**src/rtl/sdram_port_arbiter.sv**
```systemverilog
// sdram_port_arbiter
//   Shares the single SDRAMBus command port among N_CLI clients. Fixed priority
//   (lowest index wins) or round-robin selection. The grant is held until
//   i_sdram_finished, followed by one RELEASE cycle. An optional watchdog aborts
//   a transaction that never finishes.
// Ports
//   i_clk, i_rst            clock, async active-high reset
//   i_rr_mode, i_cli_en     arbitration mode, per-client enable mask
//   i_cli_read/_write       per-client level requests
//   i_cli_addr/_writedata   packed per-client address / write data
//   o_cli_readdata          SDRAM read data broadcast to all clients
//   o_cli_finished          one-hot completion pulse to the granted client
//   o_sdram_*, i_sdram_*    SDRAMBus command port
//   o_busy, o_grant_idx     status: not idle, current/last grant
//   o_conflict, o_timeout   read+write collision pulse, sticky watchdog flag
//
//   state   | meaning
//   IDLE    | no command; arbitrate and latch a winner
//   BUSY    | command driven, waiting for i_sdram_finished or watchdog
//   RELEASE | one idle cycle so the finished client can drop its request
module sdram_port_arbiter #(
    parameter int N_CLI   = 5,
    parameter int ADDR_W  = 23,
    parameter int DATA_W  = 32,
    parameter int TIMEOUT = 1024
) (
    input  logic                      i_clk,
    input  logic                      i_rst,
    input  logic                      i_rr_mode,
    input  logic [N_CLI-1:0]          i_cli_en,
    input  logic [N_CLI-1:0]          i_cli_read,
    input  logic [N_CLI-1:0]          i_cli_write,
    input  logic [N_CLI*ADDR_W-1:0]   i_cli_addr,
    input  logic [N_CLI*DATA_W-1:0]   i_cli_writedata,
    output logic [DATA_W-1:0]         o_cli_readdata,
    output logic [N_CLI-1:0]          o_cli_finished,
    output logic                      o_sdram_read,
    output logic                      o_sdram_write,
    output logic [ADDR_W-1:0]         o_sdram_addr,
    output logic [DATA_W-1:0]         o_sdram_writedata,
    input  logic [DATA_W-1:0]         i_sdram_readdata,
    input  logic                      i_sdram_finished,
    output logic                      o_busy,
    output logic [$clog2(N_CLI)-1:0]  o_grant_idx,
    output logic                      o_conflict,
    output logic                      o_timeout
);
    localparam int IDX_W   = $clog2(N_CLI);
    localparam int WD_W    = (TIMEOUT > 1) ? $clog2(TIMEOUT) : 1;
    localparam int TO_LAST = (TIMEOUT > 0) ? TIMEOUT - 1 : 0;
    localparam bit WD_EN   = (TIMEOUT > 0);

    typedef enum logic [1:0] {IDLE, BUSY, RELEASE} state_t;

    state_t              state_q;
    logic [IDX_W-1:0]    grant_q;
    logic [IDX_W-1:0]    ptr_q;
    logic [ADDR_W-1:0]   addr_q;
    logic [DATA_W-1:0]   wdata_q;
    logic                rd_q;
    logic                wr_q;
    logic                conflict_q;
    logic                timeout_q;
    logic [WD_W-1:0]     wd_cnt_q;

    logic [N_CLI-1:0]    req;
    logic                found;
    logic [IDX_W-1:0]    win;
    logic [IDX_W-1:0]    cand;
    logic [ADDR_W-1:0]   sel_addr;
    logic [DATA_W-1:0]   sel_wdata;
    logic                sel_rd;
    logic                sel_wr;
    logic                wd_hit;
    logic                fin_evt;

    always_comb begin
        req       = i_cli_en & (i_cli_read | i_cli_write);
        found     = 1'b0;
        win       = '0;
        cand      = '0;
        sel_addr  = '0;
        sel_wdata = '0;
        sel_rd    = 1'b0;
        sel_wr    = 1'b0;
        // Round-robin scans ptr+1 .. ptr+N_CLI so the last winner goes last.
        for (int k = 0; k < N_CLI; k++) begin
            if (i_rr_mode)
                cand = IDX_W'((int'(ptr_q) + 1 + k) % N_CLI);
            else
                cand = IDX_W'(k);
            if (!found && req[cand]) begin
                found = 1'b1;
                win   = cand;
            end
        end
        for (int i = 0; i < N_CLI; i++) begin
            if (win == IDX_W'(i)) begin
                sel_addr  = i_cli_addr[i*ADDR_W +: ADDR_W];
                sel_wdata = i_cli_writedata[i*DATA_W +: DATA_W];
                sel_rd    = i_cli_read[i];
                sel_wr    = i_cli_write[i];
            end
        end
    end

    assign wd_hit  = WD_EN && (wd_cnt_q == WD_W'(TO_LAST));
    assign fin_evt = (state_q == BUSY) && (i_sdram_finished || wd_hit);

    always_ff @(posedge i_clk or posedge i_rst) begin
        if (i_rst) begin
            state_q    <= IDLE;
            grant_q    <= '0;
            ptr_q      <= IDX_W'(N_CLI - 1);
            addr_q     <= '0;
            wdata_q    <= '0;
            rd_q       <= 1'b0;
            wr_q       <= 1'b0;
            conflict_q <= 1'b0;
            timeout_q  <= 1'b0;
            wd_cnt_q   <= '0;
        end else begin
            conflict_q <= 1'b0;
            case (state_q)
                IDLE: begin
                    if (found) begin
                        grant_q    <= win;
                        addr_q     <= sel_addr;
                        wdata_q    <= sel_wdata;
                        // write wins when a client raises both
                        wr_q       <= sel_wr;
                        rd_q       <= sel_rd & ~sel_wr;
                        conflict_q <= sel_rd & sel_wr;
                        wd_cnt_q   <= '0;
                        if (i_rr_mode)
                            ptr_q <= win;
                        state_q    <= BUSY;
                    end
                end
                BUSY: begin
                    if (i_sdram_finished || wd_hit) begin
                        rd_q    <= 1'b0;
                        wr_q    <= 1'b0;
                        state_q <= RELEASE;
                        if (!i_sdram_finished)
                            timeout_q <= 1'b1;
                    end else begin
                        wd_cnt_q <= wd_cnt_q + 1'b1;
                    end
                end
                RELEASE: state_q <= IDLE;
                default: state_q <= IDLE;
            endcase
        end
    end

    assign o_cli_readdata    = i_sdram_readdata;
    assign o_cli_finished    = fin_evt ? (N_CLI'(1) << grant_q) : '0;
    assign o_sdram_read      = rd_q;
    assign o_sdram_write     = wr_q;
    assign o_sdram_addr      = addr_q;
    assign o_sdram_writedata = wdata_q;
    assign o_busy            = (state_q != IDLE);
    assign o_grant_idx       = grant_q;
    assign o_conflict        = conflict_q;
    assign o_timeout         = timeout_q;
endmodule

```
**config.mk**
```make
export PLATFORM = ihp-sg13g2
export DESIGN_NAME = sdram_port_arbiter
export DESIGN_NICKNAME = d
export VERILOG_FILES = /design/src/rtl/sdram_port_arbiter.sv
export SDC_FILE = /design/constraint.sdc
export NUM_CORES = 1
export LEC_CHECK = 0
export ABC_AREA = 0
export BUFFER_PORTS_ARGS = -buffer_cell sg13g2_buf_1
export CAP_MARGIN = 20
export CORE_MARGIN = 17
export CORE_UTILIZATION = 50
export DETAILED_ROUTE_END_ITERATION = 7
export PLACE_DENSITY = 0.88
export SLEW_MARGIN = 10
export SYNTH_ARGS = -nofsm -noshare
export SYNTH_HDL_FRONTEND = slang
export SYNTH_SLANG_ARGS = --single-unit
```
**constraint.sdc**
```tcl
create_clock -name i_clk -period 5.3 [get_ports i_clk]
set_clock_uncertainty 0.05 [all_clocks]
set_input_delay 0.53 -clock i_clk [delete_from_list [all_inputs] [get_ports i_clk]]
set_output_delay 0.53 -clock i_clk [all_outputs]
set_load 0.03 [all_outputs]
```
==> metrics.csv, run 1 <==
stage,metric,value,unit
outcome,status,finished with violations,
outcome,violations,fanout limit,
floorplanning,pin_count,426,
clocking,numClockSinks,77,
synth,avgSynthCellArea,15.25,sq um
synth,synth-seq-cells,77,
grt,antenna_found_initial,0,
critical_path,crit_path_end_kind,flop,
sta,slew_headroom,80.83,%
synth,synth_area,11330,sq um
routing,route.detailed.drc,0,
grt,use_metal2,30.64,%
synth,synth_fp_nets,1069,
clocking,clkLatencyLatePin,0.29,ns
critical_path,crit_chain,"buf_1, buf_1, buf_1, nand2_2, nor2_1, a221oi_1, nand3_1, and3_1, a22oi_1, buf_1, buf_1, buf_1, mux2_1, a22oi_1, nand3_1, mux2_1",
placed_design,dp_hpwl,29190,um
routing,wl_metal3,15560,um
final_layout,area_delta_synth_final,25.47,%
grt,gr-usage-metal4,0.3416,%
grt,grtUsagemetal3,21.63,%
clocking,cts_buffers,17,
critical_path,critPathLaunchType,primary input,
final_layout,layout_common_cells,"buf_1 (453), nand3_1 (129), mux2_1 (116), dfrbpq_1 (77), nand2b_1 (67)",
sta,hold_viol,0,
critical_path,critPathMostFrequentCell,buf_1,
sta,whs,0.2288,ns
grt,overflow,0,
pwr,p_per_area,291.3,nW/um^2
grt,grt_pass1_vias,7063,
final_layout,fill_cells,1114,
floorplanning,die_w,184.6,um
floorplanning,die_y,184.6,um
routing,via_per_inst,6.188,
sta,fmax,305.5,MHz
pwr,ir_drop,4542,uV
synth,synthCells,743,
sta,fin_crit_sh,61.77,%
routing,vias,6887,
clocking,clk_pin_slew,0.03,ns
sta,drv_fanout,1,
floorplanning,initial_core_util,51.17,%
synth,synthDistinctLibCells,37,
clocking,root_buffer,buf_8,
synth,yosysWarnings,1,
synth,ys.flop_type,dfrbpq_1,
critical_path,max_stage_delay,0.28,ns
grt,busiest_layer,Metal2,
critical_path,criticalPathCategory,in2reg,
placed_design,io_buffers,361,
critical_path,crit_fanout,8,
sta,rsz0062_at_grt,false,
sta,setup_violations,0,
synth,synth_top_area_share,33.29,%
grt,grt_pass1_wl,49600,um
worst_hold_path,min_path_type,reg2reg,
final_layout,nets,1438,
routing,metal4_length,1584,um
critical_path,cp_num_buf_inv,6,
floorplanning,core-area,22150,sq um
floorplanning,rows,39,
sta,setup_tns,0,ns
critical_path,cp.required,5.43,ns
synth,yosysSeqAreaShare,33.29,%
synth,synth_area_leader_cell,dfrbpq_1,
routing,drt_iter0_markers,449,
grt,grt_max_degree,17,
final_layout,diodes,0,
clocking,cts_buffer_depth,2,
critical_path,critPathSlowestCell,buf_1,
clocking,cts_resized,0,
floorplanning,taps,0,
placed_design,gp_congestion,0.6493,
flow_run,maxCapViolations,0,
critical_path,cp_data_arrival_time,3.40,ns
final_layout,layout_commonest_cell,buf_1,
clocking,cts_tree,built,
routing,wl_metal2,16430,um
clocking,cts_setup_buffers,0,
grt,gr-usage-all-layers,12.91,%
pwr,p_leak,591.9,nW
routing,wl_per_cell,30.19,um
sta,max_slew.worst_pin.slew,0.4807,ns
clocking,cts_max_level,4,
critical_path,cpLargestDelayFamily,buffers and inverters,
routing,ant_nets,0,
floorplanning,die-area,34060,sq um
sta,fin_crit,3.274,ns
routing,drt-pass1-iter-count,5,
synth,synthTopCellsByArea,"dfrbpq_1 (33%), mux2_1 (19%), nand3_1 (10%), a22oi_1 (5.8%), nand2b_1 (5.4%)",
sta,drv_slew,0,
clocking,cts_hold_buffers,0,
routing,finalWirelength,33600,um
final_layout,layout-drive-gt1-share,2.336,%
layout make-up:
| type | count | area (sq um) | share of cell area, % |
|---|---|---|---|
| multi-input cells | 549 | 6314 | 44.40 |
| clock buffers | 17 | 749.3 | 5.270 |
| flip-flops and latches | 77 | 3772 | 26.53 |
| clock inverters | 3 | 16.33 | 0.1148 |
| inverters | 14 | 79.83 | 0.5614 |
| repair buffers | 453 | 3288 | 23.12 |
per-stage QoR:
| stage | total power [mW] | cells | setup WS [ns] | util (%) | instance area, sq um |
|---|---|---|---|---|---|
| global route | 4.385 | 1113 | 1.823 | 64.20 | 14220 |
| CTS | 4.144 | 1113 | 2.095 | 64.20 | 14220 |
| finish | 4.141 | 1113 | 2.026 | 64.20 | 14220 |
| floorplan | 3.109 | 743 | 3.129 | - | 11330 |
| global placement | 3.434 | 1093 | 1.957 | 60.74 | 13450 |
| detailed placement | 3.497 | 1093 | 1.843 | 60.74 | 13450 |
power by group:
part | total, mW | internal, mW | switching (mW)
combinational | 2.21 | 0.994 | 1.22
sequential | 1.28 | 1.18 | 0.102
clock | 0.643 | 0.452 | 0.190
logic make-up after synthesis:
kind of cell / synth area share, %
buffers and inverters: 11.00
multiplexers: 18.91
flip-flops: 33.29
XOR/XNOR: 0.1281
AO/OA/AOI/OAI: 11.70
AND/OR/NAND/NOR: 24.97
Yosys cell counts, types with 2 or more instances:
library cell    n
dfrbpq_1       77
buf_4          19
or3_1           4
buf_16          2
inv_2           2
buf_2          23
nand2b_1       67
nor2b_2         2
o21ai_1        31
nor2b_1         5
nor2_1         16
inv_1          12
a22oi_1        61
nand2_1        23
a21o_1          7
and2_1         11
and4_1          5
or2_1           6
nor3_1          5
nand3_1       129
mux2_1        116
a221oi_1        8
a21oi_1        18
buf_8          10
buf_1          49
nor4_1          7
nand4_1        13
and3_1          6
state kept, by name (all words and copies together), names as in the netlist:
signal / cells
wd_cnt_q: 10
o_sdram_addr: 23
o_grant_idx: 3
o_sdram_write: 1
ptr_q: 3
o_conflict: 1
o_sdram_read: 1
state_q: 2
o_timeout: 1
o_sdram_writedata: 32
worst reg2reg max path, stage by stage, from the launching register on:
cell,delay (ns)
dfrbpq_1,0.21
buf_1,0.16
buf_1,0.16
and4_1,0.15
a221oi_1,0.26
nand3_1,0.25
and3_1,0.15
a22oi_1,0.27
buf_1,0.28
buf_1,0.25
buf_1,0.26
mux2_1,0.21
a22oi_1,0.11
nand3_1,0.13
mux2_1,0.14
layer usage:
layer / vias to the layer above / share of wire, %
Metal5: - / 0.080
Metal2: 3121 / 49
Metal4: 3 / 4.7
Metal1: 3459 / -
Metal3: 304 / 46
final timing paths:
check / start / end / slack [ns] / cells after the start
worst max-delay path: i_rr_mode / o_sdram_writedata[24]$_DFFE_PP0P_ / 2.03 / 16
worst min-delay path: o_timeout$_DFFE_PP0P_ / o_timeout$_DFFE_PP0P_ / 0.23 / 2
worst max register to register: ptr_q[1]$_DFFE_PP0P_ / o_sdram_writedata[24]$_DFFE_PP0P_ / 2.14 / 14
worst min register to register: o_timeout$_DFFE_PP0P_ / o_timeout$_DFFE_PP0P_ / 0.23 / 2
max in group asynchronous: i_rst / o_sdram_writedata[1]$_DFFE_PP0P_ / 3.78 / 6
min in group asynchronous: i_rst / o_sdram_addr[6]$_DFFE_PP0P_ / 0.47 / 2
No activity file was read; power rests on OpenSTA's default activity.
==> inputs of run 2 (changes only) <==
--- a/config.mk
+++ b/config.mk
@@ -9,9 +9,9 @@
 export BUFFER_PORTS_ARGS = -buffer_cell sg13g2_buf_1
 export CAP_MARGIN = 20
 export CORE_MARGIN = 17
-export CORE_UTILIZATION = 50
+export CORE_UTILIZATION = 47
 export DETAILED_ROUTE_END_ITERATION = 7
-export PLACE_DENSITY = 0.88
+export PLACE_DENSITY = 0.84
 export SLEW_MARGIN = 10
 export SYNTH_ARGS = -nofsm -noshare
 export SYNTH_HDL_FRONTEND = slang
==> constraint.sdc (replaced) <==
create_clock -name i_clk -period 3.2 [get_ports i_clk]
set_clock_uncertainty 0.05 [all_clocks]
set_input_delay 0.32 -clock i_clk [delete_from_list [all_inputs] [get_ports i_clk]]
set_output_delay 0.32 -clock i_clk [all_outputs]
set_load 0.03 [all_outputs]
==> run 2 against run 1 <==
Against the previous run: the run still ends with fanout limit unresolved; worst setup slack worse by 1.6 ns; count of clock-buffer cells in the layout unchanged; die area increased by 5.2%; final area increased by 0.69%; combinational power rose by 70%; via count up 0.25%; non-clock buffer count rose by 9; register-to-register slack got worse by 1.7 ns; global-route usage down 0.32 points; wire length rose by 2.1%; critical path type is now reg2reg; largest cell class unchanged; largest power group unchanged.
==> metrics.csv, run 2 (synthesized netlist as in run 1, its figures left out) <==
stage,metric,value,unit,change
outcome,status,finished with violations,,
outcome,violations,fanout limit,,
worst_hold_path,hold_path_end,o_timeout$_DFFE_PP0P_,,
sta,fin_crit,2.753,ns,
routing,ant_nets,0,,unchanged
clocking,clk_pin_slew,0.03,ns,about the same
final_layout,nets,1447,,+0.63%
sta,slew_headroom,82.39,%,+1.6 points
sta,fin_crit_sh,86.04,%,
routing,wl_per_cell,30.56,um,+1.2%
sta,setup_violations,0,,unchanged
critical_path,r2r-start,ptr_q[0]$_DFFE_PP0P_,,
critical_path,cp.required,3.32,ns,-2.11 ns
routing,finalWirelength,34290,um,+2.1%
routing,vias,6904,,+0.25%
critical_path,critPathSlowestCell,buf_1,,
sta,rsz0062_at_grt,false,,
clocking,cts_max_level,4,,unchanged
clocking,numClockSinks,77,,unchanged
sta,hold_viol,0,,unchanged
clocking,cts_tree,built,,
sta,setup_tns,0,ns,unchanged
critical_path,max_stage_delay,0.25,ns,-0.03 ns
pwr,p_per_area,484.3,nW/um^2,+66%
routing,route.detailed.drc,0,,unchanged
clocking,cts_hold_buffers,0,,unchanged
clocking,clkLatencyLatePin,0.29,ns,about the same
sta,whs,0.1912,ns,-0.03759 ns
sta,drv_fanout,1,,unchanged
critical_path,critPathLaunchType,flop,,
floorplanning,taps,0,,unchanged
worst_hold_path,min_path_type,in2reg,,
pwr,ir_drop,4510,uV,-0.71%
flow_run,maxCapViolations,0,,unchanged
clocking,cts_resized,0,,unchanged
routing,drt-pass1-iter-count,5,,unchanged
critical_path,crit_fanout,8,,unchanged
final_layout,diodes,0,,unchanged
grt,overflow,0,,unchanged
final_layout,largest_reg_flops,32,,unchanged
final_layout,area_delta_synth_final,26.34,%,
pwr,p_leak,657.1,nW,+11%
final_layout,layout_commonest_cell,buf_1,,
clocking,cts_setup_buffers,0,,unchanged
final_layout,layout-drive-gt1-share,3.654,%,+1.3 points
critical_path,r2r_cells,15,,+1
sta,drv_slew,0,,unchanged
final_layout,layout_common_cells,"buf_1 (447), nand3_1 (129), mux2_1 (116), dfrbpq_1 (77), nand2b_1 (67)",,
critical_path,crit_chain,"buf_1, buf_1, nor2b_2, nand3_1, nand4_1, a21oi_2, or3_1, o21ai_1, buf_1, buf_1, buf_1, buf_1, a22oi_1, nand3_1, mux2_1",,
critical_path,reg2reg_to,o_sdram_writedata[4]$_DFFE_PP0P_,,
critical_path,crit_path_end_kind,flop,,
sta,max_slew.worst_pin.slew,0.4416,ns,-0.03909 ns
routing,drt_iter0_markers,404,,-10%
critical_path,r2r_setup_slack,0.45,ns,-1.69 ns
floorplanning,die_w,189.3,um,+2.6%
clocking,cts_buffer_depth,2,,unchanged
worst_hold_path,hold_depth,2,,unchanged
placed_design,gp_congestion,0.6598,,+1.6%
grt,grt_pass1_vias,7327,,+3.7%
critical_path,cpLargestDelayFamily,buffers and inverters,,
floorplanning,die_y,189.3,um,+2.6%
placed_design,dp_hpwl,29970,um,+2.7%
placed_design,dp_cells,1102,,+0.82%
placed_design,io_buffers,361,,unchanged
floorplanning,initial_core_util,48.49,%,-2.7 points
floorplanning,pin_count,426,,unchanged
final_layout,utilization,61.27,%,-2.9 points
grt,gr-usage-all-layers,12.59,%,-0.32 points
critical_path,criticalPathCategory,reg2reg,,
clocking,cts_buffers,17,,unchanged
routing,via_per_inst,6.153,,-0.56%
floorplanning,die-area,35830,sq um,+5.2%
pwr,fin_total_pwr,6.934,mW,+67%
critical_path,cp_data_arrival_time,2.87,ns,-0.53 ns
floorplanning,core-area,23370,sq um,+5.5%
grt,grt_max_degree,17,,unchanged
critical_path,cp_num_buf_inv,6,,unchanged
final_layout,final_cell_count_no_fill,1122,,+0.81%
critical_path,critPathMostFrequentCell,buf_1,,
sta,fmax,363.2,MHz,
grt,grt_pass1_wl,51240,um,+3.3%
worst_hold_path,hp-start,i_sdram_finished,,
grt,antenna_found_initial,0,,unchanged
clocking,root_buffer,buf_8,,
floorplanning,rows,40,,+2.6%
run 2: changes by cell type in the layout (fill, tap and decap cells not counted), sizes merged:
cell and delta:
buf +9
run 2: per-stage QoR:
| step | cell area [sq um] | setup WS, ns |
|---|---|---|
| after CTS | 14320 | 0.4487 |
| after floorplan | 11330 | 1.239 |
| final | 14320 | 0.4468 |
| after global placement | 13550 | 0.4985 |
| after detailed placement | 13550 | 0.3865 |
| after global routing | 14320 | 0.2054 |
run 2: metal layers:
metal	part of all wire, %	track usage (%)	wire (um)
Metal2	48	28.89	16420
Metal3	47	21.59	16250
Metal4	4.5	0.7328	1544
Metal5	0.22	0	77
run 2: cell type report:
class | instances | area [sq um]
clock buffer | 17 | 749.3
fill | 1236 | 9052
sequential | 77 | 3772
multi-input combinational | 549 | 6314
inverter | 14 | 79.83
timing repair buffer | 462 | 3386
clock inverter | 3 | 16.33
run 2: worst max path at each step:
stage	start	end	slack, ns	depth (start not counted)
finish	ptr_q[0]$_DFFE_PP0P_	o_sdram_writedata[4]$_DFFE_PP0P_	0.45	15
detailed placement	i_cli_read[2]	o_sdram_writedata[4]$_DFFE_PP0P_	0.39	14
global placement	i_rr_mode	o_sdram_writedata[30]$_DFFE_PP0P_	0.50	13
global route	ptr_q[2]$_DFFE_PP1P_	o_sdram_writedata[30]$_DFFE_PP0P_	0.21	13
floorplan	i_cli_read[2]	o_sdram_addr[14]$_DFFE_PP0P_	1.24	15
CTS	ptr_q[0]$_DFFE_PP0P_	o_sdram_writedata[4]$_DFFE_PP0P_	0.45	15
run 2: where the power goes:
group / internal (mW) / switching (mW)
clock network: 0.749 / 0.306
registers: 1.96 / 0.169
logic: 1.69 / 2.06
total: 4.40 / 2.54
==> inputs of run 3 (changes only) <==
==> constraint.sdc (replaced) <==
create_clock -name i_clk -period 3 [get_ports i_clk]
set_clock_uncertainty 0.05 [all_clocks]
set_input_delay 0.3 -clock i_clk [delete_from_list [all_inputs] [get_ports i_clk]]
set_output_delay 0.3 -clock i_clk [all_outputs]
set_load 0.03 [all_outputs]
==> run 3 against run 2 <==
Against the previous run: the run still ends with fanout limit unresolved; sequential share of layout area decreased by 0.27 points; worst setup slack lost 0.14 ns; combinational power increased by 8.8%; wire length is 0.52% higher; clock power is 8% higher; final cell count increased by 1.2%; count of clock-buffer cells in the layout stayed put; die area did not move; via count up 1.6%; global-route usage fell by 0.076 points; non-clock buffer count up 14; largest power group unchanged.
==> metrics.csv, run 3 (synthesized netlist as in run 1, its figures left out) <==
stage,metric,value,unit,change
placed_design,gp_congestion,0.6529,,-1.0%
final_layout,nets,1461,,+0.97%
final_layout,diodes,0,,unchanged
clocking,root_buffer,buf_8,,
routing,route.detailed.drc,0,,unchanged
flow_run,maxCapViolations,0,,unchanged
pwr,p_per_area,517.4,nW/um^2,+6.8%
sta,fin_crit,2.694,ns,-0.05934 ns
sta,drv_slew,0,,unchanged
critical_path,r2r_cells,16,,+1
sta,slew_headroom,80.97,%,-1.4 points
final_layout,utilization,61.91,%,+0.64 points
clocking,cts_buffers,17,,unchanged
critical_path,crit_path_end_kind,flop,,
critical_path,crit_fanout,8,,unchanged
routing,via_per_inst,6.177,,+0.38%
pwr,p_leak,654.8,nW,-0.34%
routing,finalWirelength,34470,um,+0.52%
pwr,ir_drop,7810,uV,+73%
floorplanning,taps,0,,unchanged
sta,drv_fanout,1,,unchanged
critical_path,reg2reg_to,o_sdram_addr[4]$_DFFE_PP0P_,,
final_layout,layout_commonest_cell,buf_1,,
routing,wl_per_cell,30.34,um,-0.72%
critical_path,r2r-start,ptr_q[2]$_DFFE_PP1P_,,
grt,grt_max_degree,17,,unchanged
floorplanning,die-area,35830,sq um,unchanged
routing,ant_nets,0,,unchanged
sta,fmax,371.2,MHz,+2.2%
clocking,numClockSinks,77,,unchanged
sta,fin_crit_sh,89.80,%,+3.8 points
worst_hold_path,min_path_type,in2reg,,
final_layout,area_delta_synth_final,27.67,%,
final_layout,layout-drive-gt1-share,3.433,%,-0.22 points
outcome,status,finished with violations,,
floorplanning,die_y,189.3,um,unchanged
critical_path,cp.required,3.13,ns,-0.19 ns
floorplanning,pin_count,426,,unchanged
final_layout,layout_common_cells,"buf_1 (463), nand3_1 (129), mux2_1 (116), dfrbpq_1 (77), nand2b_1 (67)",,
clocking,cts_max_level,4,,unchanged
critical_path,critPathLaunchType,flop,,
critical_path,critPathSlowestCell,dfrbpq_1,,
sta,rsz0062_at_grt,false,,
critical_path,critPathMostFrequentCell,buf_1,,
clocking,cts_buffer_depth,2,,unchanged
critical_path,crit_chain,"buf_1, buf_1, nand2b_2, nor4_1, nor3_2, a21oi_1, a21o_1, nand4_1, a22oi_1, buf_2, buf_1, buf_1, buf_1, nand3_1, nand3_1, mux2_1",,
outcome,violations,fanout limit,,
clocking,cts_resized,0,,unchanged
grt,overflow,0,,unchanged
routing,vias,7017,,+1.6%
clocking,clk_pin_slew,0.03,ns,about the same
sta,setup_violations,0,,unchanged
clocking,cts_tree,built,,
sta,max_slew.worst_pin.slew,0.4771,ns,+0.03551 ns
sta,setup_tns,0,ns,unchanged
routing,drt-pass1-iter-count,4,,-1
sta,hold_viol,0,,unchanged
floorplanning,rows,40,,unchanged
worst_hold_path,hold_path_end,o_timeout$_DFFE_PP0P_,,
placed_design,io_buffers,361,,unchanged
floorplanning,core-area,23370,sq um,unchanged
grt,antenna_found_initial,0,,unchanged
critical_path,r2r_setup_slack,0.31,ns,-0.14 ns
placed_design,dp_hpwl,30060,um,+0.28%
grt,grt_pass1_vias,7024,,-4.1%
critical_path,max_stage_delay,0.23,ns,-0.02 ns
grt,grt_pass1_wl,50360,um,-1.7%
final_layout,largest_reg_flops,32,,unchanged
floorplanning,initial_core_util,48.49,%,unchanged
floorplanning,die_w,189.3,um,unchanged
routing,drt_iter0_markers,462,,+14%
grt,gr-usage-all-layers,12.52,%,-0.076 points
critical_path,cp_data_arrival_time,2.82,ns,-0.05 ns
worst_hold_path,hp-start,i_sdram_finished,,
critical_path,criticalPathCategory,reg2reg,,
worst_hold_path,hold_depth,2,,unchanged
clocking,clkLatencyLatePin,0.30,ns,about the same
-- run 3: metrics by stage --
step | power, mW | hold slack, ns | setup WS (ns) | instance area, sq um | std cells
floorplan | 5.492 | 0.2117 | 1.059 | 11330 | 743
global placement | 6.240 | 0.2263 | 0.3386 | 13680 | 1113
detailed placement | 6.337 | 0.2294 | 0.2007 | 13690 | 1114
CTS | 7.481 | 0.1404 | 0.2772 | 14450 | 1134
global route | 7.910 | 0.1306 | 0.06622 | 14470 | 1136
finish | 7.485 | 0.1486 | 0.3061 | 14470 | 1136
-- run 3: worst max path at each step --
stage          slack (ns)  cells past startpoint                  from                                to
3_3_place_gp         0.34                     12         i_cli_read[1]  o_sdram_writedata[5]$_DFFE_PP0P_
3_5_place_dp         0.20                     16         i_cli_read[3]       o_sdram_addr[4]$_DFFE_PP0P_
5_1_grt              0.07                     14  ptr_q[0]$_DFFE_PP0P_       o_sdram_addr[4]$_DFFE_PP0P_
2_1_floorplan        1.06                     15         i_cli_read[2]      o_sdram_addr[14]$_DFFE_PP0P_
4_1_cts              0.28                     15  ptr_q[0]$_DFFE_PP0P_       o_sdram_addr[4]$_DFFE_PP0P_
6_report             0.31                     16  ptr_q[2]$_DFFE_PP1P_       o_sdram_addr[4]$_DFFE_PP0P_
-- run 3: area by class of cell --
| class | instances | area [sq um] |
|---|---|---|
| clock buffer | 17 | 749.3 |
| clock inverter | 3 | 16.33 |
| fill | 1220 | 8901 |
| inverter | 14 | 79.83 |
| multi-input combinational | 549 | 6314 |
| sequential | 77 | 3772 |
| timing repair buffer | 476 | 3536 |
-- run 3: what timing repair did --
action | CTS | global route
setup buffers | 0 | 2
hold buffers | 0 | 0
setup endpoints to repair | 0 | 2
-- run 3: critical path: cells and delay by family, from the launching register on --
kind                   cells  cell delay [ns]
and+or+nand+nor            6             0.78
DFF                        1             0.23
buffers and inverters      6             1.01
AOI/OAI and AO/OA          3             0.39
muxes                      1             0.11
-- run 3: where the power goes --
group / switching [mW] / internal [mW] / total [mW]
sequential: 0.184 / 2.09 / 2.27
clock: 0.336 / 0.800 / 1.14
combinational: 2.20 / 1.88 / 4.08
total: 2.72 / 4.77 / 7.49
-- run 3: metal layers --
| metal | routed length [um] | part of all wire [%] | track usage (%) | vias to the layer above |
|---|---|---|---|---|
| Metal4 | 1837 | 5.3 | 0.1118 | 2 |
| Metal1 | - | - | - | 3514 |
| Metal2 | 16470 | 48 | 30.16 | 3165 |
| Metal5 | 8 | 0.023 | 0 | - |
| Metal3 | 16160 | 47 | 20.82 | 336 |
